$ cat src/rtl/div_clk_monitor.sv
// div_clk_monitor: measures the half-period of a divided clock (in clk
// cycles). It flags a mismatch against an expected half-period, locks after
// LOCK_CNT consecutive correct half-periods, and detects a stalled divider.
//
// Ports:
//   clk          system clock; all logic updates on its rising edge
//   reset        synchronous active-high reset
//   i_en         monitor enable
//   i_div_clk    divided clock under test (generated from clk)
//   i_exp_half   expected half-period in clk cycles (2 .. 2^WIDTH-2)
//   o_rise       one-cycle pulse on a rising edge of i_div_clk
//   o_fall       one-cycle pulse on a falling edge of i_div_clk
//   o_len        last accepted half-period measurement
//   o_len_valid  o_len holds an unconsumed measurement
//   i_len_ready  consumer accepts o_len
//   o_locked     divided clock matches i_exp_half
//   o_err        sticky mismatch/timeout flag
//   o_overrun    sticky flag: a measurement was dropped (result register full)
//   o_err_cnt    saturating error count
`timescale 1ns/1ps
module div_clk_monitor #(
  parameter int unsigned WIDTH    = 8,
  parameter int unsigned LOCK_CNT = 4
) (
  input  logic             clk,
  input  logic             reset,
  input  logic             i_en,
  input  logic             i_div_clk,
  input  logic [WIDTH-1:0] i_exp_half,
  output logic             o_rise,
  output logic             o_fall,
  output logic [WIDTH-1:0] o_len,
  output logic             o_len_valid,
  input  logic             i_len_ready,
  output logic             o_locked,
  output logic             o_err,
  output logic             o_overrun,
  output logic [WIDTH-1:0] o_err_cnt
);

  localparam int unsigned GW = $clog2(LOCK_CNT + 1);
  localparam logic [WIDTH-1:0] LEN_MAX  = '1;
  localparam logic [GW-1:0]    GOOD_MAX = GW'(LOCK_CNT);

  typedef enum logic [1:0] {IDLE, SYNC, MEAS, LOCK} state_t;

  state_t           state;
  state_t           state_next;
  logic             d1;
  logic             d2;
  logic             edge_evt;
  logic [WIDTH-1:0] len_cnt;
  logic [WIDTH-1:0] len_next;
  logic [GW-1:0]    good_cnt;
  logic [GW-1:0]    good_next;
  logic             meas;
  logic             err_evt;

  // Edge pulses decode straight from the synchroniser flops.
  assign edge_evt = d1 ^ d2;
  assign o_rise   = d1 & ~d2;
  assign o_fall   = ~d1 & d2;
  assign o_locked = (state == LOCK);

  // State register.
  always_ff @(posedge clk) begin
    if (reset) state <= IDLE;
    else       state <= state_next;
  end

  // Next-state, length counter, lock counter and event decode.
  always_comb begin
    state_next = state;
    len_next   = len_cnt;
    good_next  = good_cnt;
    meas       = 1'b0;
    err_evt    = 1'b0;
    if (!i_en) begin
      state_next = IDLE;
      len_next   = '0;
      good_next  = '0;
    end else begin
      unique case (state)
        IDLE: state_next = SYNC;
        SYNC: begin
          // First edge only aligns the counter; nothing is measured yet.
          if (edge_evt) begin
            state_next = MEAS;
            len_next   = WIDTH'(1);
          end
        end
        MEAS, LOCK: begin
          if (edge_evt) begin
            meas     = 1'b1;
            len_next = WIDTH'(1);
            if (len_cnt == i_exp_half) begin
              if (good_cnt != GOOD_MAX) good_next = good_cnt + GW'(1);
              if (good_next == GOOD_MAX) state_next = LOCK;
            end else begin
              err_evt    = 1'b1;
              good_next  = '0;
              state_next = MEAS;
            end
          end else if (len_cnt == LEN_MAX) begin
            // Divider stalled: counter would wrap, so resynchronise.
            err_evt    = 1'b1;
            good_next  = '0;
            len_next   = '0;
            state_next = SYNC;
          end else begin
            len_next = len_cnt + WIDTH'(1);
          end
        end
        default: state_next = IDLE;
      endcase
    end
  end

  // Datapath registers: synchroniser, counters, result register, error flags.
  always_ff @(posedge clk) begin
    if (reset) begin
      d1          <= 1'b0;
      d2          <= 1'b0;
      len_cnt     <= '0;
      good_cnt    <= '0;
      o_len       <= '0;
      o_len_valid <= 1'b0;
      o_err       <= 1'b0;
      o_overrun   <= 1'b0;
      o_err_cnt   <= '0;
    end else begin
      d1       <= i_div_clk;
      d2       <= d1;
      len_cnt  <= len_next;
      good_cnt <= good_next;

      if (err_evt) begin
        o_err <= 1'b1;
        if (o_err_cnt != LEN_MAX) o_err_cnt <= o_err_cnt + WIDTH'(1);
      end

      // One-deep result register; a new value may replace one being consumed.
      if (!i_en) begin
        o_len_valid <= 1'b0;
      end else if (meas) begin
        if (!o_len_valid || i_len_ready) begin
          o_len       <= len_cnt;
          o_len_valid <= 1'b1;
        end else begin
          o_overrun <= 1'b1;
        end
      end else if (i_len_ready) begin
        o_len_valid <= 1'b0;
      end
    end
  end

endmodule

$ cat config.mk
export PLATFORM = asap7
export DESIGN_NAME = div_clk_monitor
export DESIGN_NICKNAME = d
export VERILOG_FILES = /design/src/rtl/div_clk_monitor.sv
export SDC_FILE = /design/constraint.sdc
export NUM_CORES = 1
export LEC_CHECK = 0
export ABC_AREA = 1
export BUFFER_PORTS_ARGS = -buffer_cell BUFx2_ASAP7_75t_R
export CAP_MARGIN = 20
export CORE_UTILIZATION = 50
export CORNER = BC
export DETAILED_ROUTE_END_ITERATION = 12
export PLACE_DENSITY = 0.84
export SLEW_MARGIN = 20
export SYNTH_ARGS = -nofsm -noshare
export SYNTH_HDL_FRONTEND = slang
export SYNTH_SLANG_ARGS = --single-unit
$ cat constraint.sdc
# times in ps, capacitances in fF
create_clock -name clk -period 240 [get_ports clk]
set_input_delay 36 -clock clk [delete_from_list [all_inputs] [get_ports clk]]
set_output_delay 36 -clock clk [all_outputs]
set_load 3 [all_outputs]
==> results of run 1 <==
-- layout make-up --
type                       count  area, sq um  share of cell area, %
tap                           56        1.633                  4.643
inverter                      39        1.895                  5.390
clock buffer                   8       0.7873                  2.239
sequential                    34        9.914                  28.19
multi-input combinational    160        18.11                  51.49
timing repair buffer          38        2.829                  8.043
-- cells by family after synthesis --
family	count (synthesis)	synth area share (%)
xor gates and xnor gates	25	12.92
and+or+nand+nor	83	26.55
DFF	34	31.95
AOI/OAI and AO/OA	52	18.89
buffers and inverters	48	9.680
-- cells in the mapped netlist (all sizes together) (5+ instances only) --
master,count
OAI21,12
AND3,9
AO21,10
BUF,9
XOR2,16
DFFHQN,34
NAND3,7
OA21,6
OA211,10
AND2,5
AOI21,11
XNOR2,9
NAND2,31
INV,39
NOR2,26
-- report_power, final --
group	switching [mW]	total, mW	leakage, nW	internal, mW
sequential	0.00246	0.217	5.60	0.215
clock	0.0738	0.145	0.576	0.0713
combinational	0.0285	0.0510	16.6	0.0226
total	0.105	0.414	22.8	0.309
-- metal layers --
metal  vias up  wire (microns)
M1         841               -
M2        1065             203
M3          81             222
M4          29              36
M5           0              24
M6           0               0
M7           -               0
-- final timing paths --
| kind | start | to | slack (ps) | cells after the start |
|---|---|---|---|---|
| worst max-delay path | len_cnt[1]$_SDFFE_PP0P_ | good_cnt[2]$_SDFFE_PP0P_ | 32 | 8 |
| worst min-delay path | i_div_clk | d1$_SDFF_PP0_ | 8 | 2 |
| worst min register to register | d1$_SDFF_PP0_ | d2$_SDFF_PP0_ | 46 | 1 |
| worst max register to register | len_cnt[1]$_SDFFE_PP0P_ | good_cnt[2]$_SDFFE_PP0P_ | 32 | 8 |
-- per-stage QoR --
stage | utilization, % | hold slack (ps)
floorplan | - | 38.15
global placement | 58.08 | 45.25
detailed placement | 58.08 | 45.88
CTS | 59.41 | 6.662
global route | 59.41 | 4.863
finish | 59.41 | 7.655
-- worst max-delay path: cells and delay by family (launching register included) --
kind                   cells  cell delay (ps)
AOI/OAI and AO/OA          2               42
buffers and inverters      1               23
DFF                        1               60
and+or+nand+nor            5               71
-- sequential cells by signal, summed over array words and instances (netlist names) --
register,cells
d1,1
d2,1
good_cnt,3
len_cnt,8
o_err,1
o_err_cnt,8
o_len,8
o_len_valid,1
o_overrun,1
state,2
==> results_dict.tcl, run 1 <==
set metrics [dict create \
    num_rows 28 \
    worst_slack_ps 32.08 \
    yosysTopAreaCell "DFFHQNx1" \
    path_clk_slew_ps 25 \
    cp_slowest_cell "DFFHQNx1" \
    dr.pass1.iters 2 \
    cts_setup_buffers 0 \
    root_buffer "BUFx2" \
    stdcell_count 335 \
    slew_violations 0 \
    maxSlewHeadroom_pct 82.35 \
    grt_util_m4_pct 2.398 \
    fp.dieH_microns 9.877 \
    dp_hpwl_microns 395.1 \
    cts_made_buffers 5 \
    top_usage_layer "M2" \
    synth_area_leaders "DFFHQNx1, XOR2x2, NAND2x1, NOR2x1, INVx1" \
    track_usage_pct 6.475 \
    dp_worst_setup_slack_ps 30.67 \
    max_cap_viol_count 0 \
    routedWlPerCell_microns 1.454 \
    area_growth_pct 13.35 \
    critPathKind "flip-flop to flip-flop" \
    postPlaceCellArea_sq_um 34.38 \
    end_kind "flip-flop" \
    drt_iter0_markers 37 \
    final-setup-viol-count 0 \
    netlist_instances 242 \
    seq_area_frac_synth_pct 31.95 \
    drc 0 \
    hold_class "input port to flip-flop" \
    avgSynthCellArea_sq_um 0.1282 \
    cts-htree-levels 2 \
    synth_area_sq_um 31.03 \
    outcome "finished, final reports clean" \
    core-area_sq_um 59.19 \
    ir_worst_vdd_uv 3055 \
    grt_pass1_vias 1948 \
    via_count 2016 \
    ctsResizeCount 0 \
    routed_wl_microns 487 \
    cp.arrival_ps 238 \
    postSynthNetCount 255 \
    die_w_microns 9.877 \
    drive_gt1_share_pct 37.28 \
    grt_use_m2_pct 14.61 \
    min_period_ps 207.9 \
    worst-slew-pin-transition_ps 56.48 \
    total_power_mw 0.4137 \
    detail-route-antenna-nets 0 \
    ios 35 \
    antenna_cells 0 \
    rsz0062_at_grt "no" \
    power_density_mw_per_mm2 11760 \
    cts_tree "built" \
    p_leak_nw 22.81 \
    synth_top_cell_area_share_pct 31.95 \
    cts_num_sinks 34 \
    fin_skew_ps 3.716 \
    fin_area_sq_um 35.17 \
    final_common_cell "BUFx2" \
    finalHoldViolCount 0 \
    slowest_delay_ps 60 \
    die_area_sq_um 97.56 \
    yosys_register_bits 34 \
    dp_cells 327 \
    yosys_most_used_dff "DFFHQNx1" \
    portBuffers 34 \
    synthDistinctLibCells 28 \
    worstPathRequired_ps 270 \
    start_util_pct 52.41 \
    min_period_over_period_pct 86.63 \
    grt_max_degree 17 \
    insertion_delay_ps 39 \
    grt.m3_usage_pct 11.95 \
    routabilityCongestion 0.5368 \
    grt.overflow.total 0 \
    cts_hold_buf 0 \
    crit_path_max_fanout 5 \
    final_cell_mix "BUFx2, INVx1, DFFHQNx1" \
    n_fill_cell 311 \
    nets 291 \
    clockBufferDepth 2 \
    synth-async-reset-ratio_pct 0 \
    fmax_mhz 4810 \
    fin_setup_tns_ps 0 \
    grt_pass1_wl_microns 825 \
    ys_warn_count 1 \
    startpoint_type "flip-flop" \
    crit_chain "NOR2x2, NAND2x2, NOR2x2, NAND2x2, AO21x1, BUFx3, AO21x1, AND3x1" \
    vias_per_cell 6.018 \
]
Power figures use the tool's default switching activity.
==> inputs of run 2 (changes only) <==
==> constraint.sdc (replaced) <==
# times in ps, capacitances in fF
create_clock -name clk -period 200 [get_ports clk]
set_input_delay 30 -clock clk [delete_from_list [all_inputs] [get_ports clk]]
set_output_delay 30 -clock clk [all_outputs]
set_load 3 [all_outputs]
==> run 2 against run 1 <==
Flip-flop and latch count is the same. Largest cell class unchanged. Combinational power increased by 35%. Utilization is 3.4 points higher. Critical endpoint is now o_err_cnt[2]$_SDFFE_PP0P_. Via count increased by 3.6%.
==> results_dict.tcl, run 2 (synthesis gave the netlist of run 1 again) <==
set metrics [dict create \
    track_usage_pct 6.686 \
    critPathKind "flip-flop to flip-flop" \
    cts_tree "built" \
    reg_top3 "len_cnt: 8 flops, o_err_cnt: 8 flops, o_len: 8 flops" \
    fin_area_sq_um 37.16 \
    dp_hpwl_microns 425 \
    wl_m3_microns 250 \
    n_fill_cell 316 \
    die_area_sq_um 97.56 \
    ir_worst_vdd_uv 4147 \
    start_util_pct 52.41 \
    num_rows 28 \
    drc 0 \
    worstPathRequired_ps 238 \
    m2_length_microns 202 \
    startpoint "len_cnt[0]$_SDFFE_PP0P_" \
    p_leak_nw 25.92 \
    routed_wl_microns 516 \
    wl_m4_microns 37 \
    worst-slew-pin-transition_ps 49.68 \
    final_cell_mix "BUFx2, INVx1, DFFHQNx1" \
    critPathTopFamily "simple AND/OR/NAND/NOR gates" \
    core-area_sq_um 59.19 \
    dp_cells 341 \
    grt_pass1_vias 2005 \
    root_buffer "BUFx2" \
    routedWlPerCell_microns 1.445 \
    final-setup-viol-count 0 \
    min_period_over_period_pct 98.42 \
    portBuffers 34 \
    max_cap_viol_count 0 \
    insertion_delay_ps 39 \
    hold_class "input port to flip-flop" \
    grt_max_degree 17 \
    min_from "i_div_clk" \
    cts_num_sinks 34 \
    drive_gt1_share_pct 43.52 \
    fmax_mhz 5080 \
    die_w_microns 9.877 \
    path_depth 9 \
    rsz0062_at_grt "yes" \
    finalHoldViolCount 0 \
    min_period_ps 196.8 \
    ff2ff_path_depth 9 \
    reg2reg_from "len_cnt[0]$_SDFFE_PP0P_" \
    clockBufferDepth 2 \
    drt_iter0_markers 31 \
    cp.arrival_ps 235 \
    critical_path_buf_inv_count 1 \
    power_density_mw_per_mm2 12730 \
    crit_path_max_fanout 8 \
    stdcell_count 357 \
    slew_violations 0 \
    via_count 2088 \
    fin_skew_ps 3.402 \
    routabilityCongestion 0.5247 \
    area_growth_pct 19.78 \
    slowest_delay_ps 49 \
    cts_made_buffers 5 \
    grt.overflow.total 0 \
    outcome "finished, final reports clean" \
    hold_path_depth 3 \
    detail-route-antenna-nets 0 \
    antenna_cells 0 \
    final_common_cell "BUFx2" \
    fp.dieH_microns 9.877 \
    path_clk_slew_ps 27 \
    vias_per_cell 5.849 \
    cp_slowest_cell "DFFHQNx1" \
    maxSlewHeadroom_pct 84.48 \
    grt_pass1_wl_microns 854 \
    startpoint_type "flip-flop" \
    dr.pass1.iters 3 \
    end_kind "flip-flop" \
    crit_chain "BUFx6f, XOR2x2, NAND2x2, NOR2x1, NAND2x1, OAI21x1, NOR2x2, NAND3x1, AOI21x1" \
    cts-htree-levels 2 \
    nets 313 \
    postPlaceCellArea_sq_um 35.66 \
    ios 35 \
]
## run 2: changes by cell type in the layout (fill, tap and decap cells not counted), moves of 2 or more
cell     delta
NAND2x1     -3
BUFx3      +20
INVx3       +2
NAND2x2     +3
## run 2: path summary, 6_finish.rpt
kind / to / slack (ps)
min: d1$_SDFF_PP0_ / 12
min reg2reg: o_err$_SDFFE_PP0P_ / 46
max reg2reg: o_err_cnt[2]$_SDFFE_PP0P_ / 3
max: o_err_cnt[2]$_SDFFE_PP0P_ / 3
## run 2: timing repair
| item | CTS | global route |
|---|---|---|
| gates resized for setup | 0 | 5 |
| endpoints found under the hold margin | 1 | 0 |
| setup endpoints to repair | 0 | 11 |
| setup buffers | 0 | 7 |
| hold buffers | 1 | 0 |
## run 2: area by class of cell
| cell class | instances | area [sq um] | share of cell area (%) |
|---|---|---|---|
| repair buffers | 60 | 4.797 | 12.91 |
| clock inverters | 3 | 0.2479 | 0.6669 |
| flip-flops and latches | 34 | 9.929 | 26.72 |
| inverters | 39 | 1.895 | 5.100 |
| multi-input cells | 160 | 18.30 | 49.24 |
| well taps | 56 | 1.633 | 4.394 |
| clock buffers | 5 | 0.3645 | 0.9808 |
## run 2: power breakdown
group / total (mW) / switching (mW) / internal (mW) / leakage (nW)
Sequential: 0.261 / 0.00258 / 0.258 / 5.64
Combinational: 0.0686 / 0.0367 / 0.0319 / 19.9
Clock: 0.144 / 0.0998 / 0.0439 / 0.397
Total: 0.473 / 0.139 / 0.334 / 25.9
## run 2: metal layers
layer	vias up	track usage [%]	share of wire [%]
M7	-	0	0
M6	0	0	0
M5	0	3.015	5.0
M4	30	1.819	7.2
M3	88	13.48	48
M2	1085	14.19	39
M1	885	-	-
## run 2: worst register-to-register path, stage delays in order (launching register included)
cell,delay (ps)
DFFHQNx1,49
BUFx6f,20
XOR2x2,26
NAND2x2,7
NOR2x1,11
NAND2x1,11
OAI21x1,16
NOR2x2,22
NAND3x1,25
AOI21x1,9
## run 2: metrics by stage
stage                     hold slack (ps)  power, mW  utilization (%)  worst slack [ps]  setup TNS [ps]
final                               12.21     0.4731            62.78             3.151               0
after global placement              44.32     0.3357            60.25             3.561               0
after global routing                11.04     0.4847            62.78            -5.267          -26.59
after floorplan                     32.15     0.3200                -             2.810               0
after detailed placement            44.05     0.3364            60.25          -0.03716        -0.03716
after CTS                           11.50     0.4718            61.40            0.1682               0
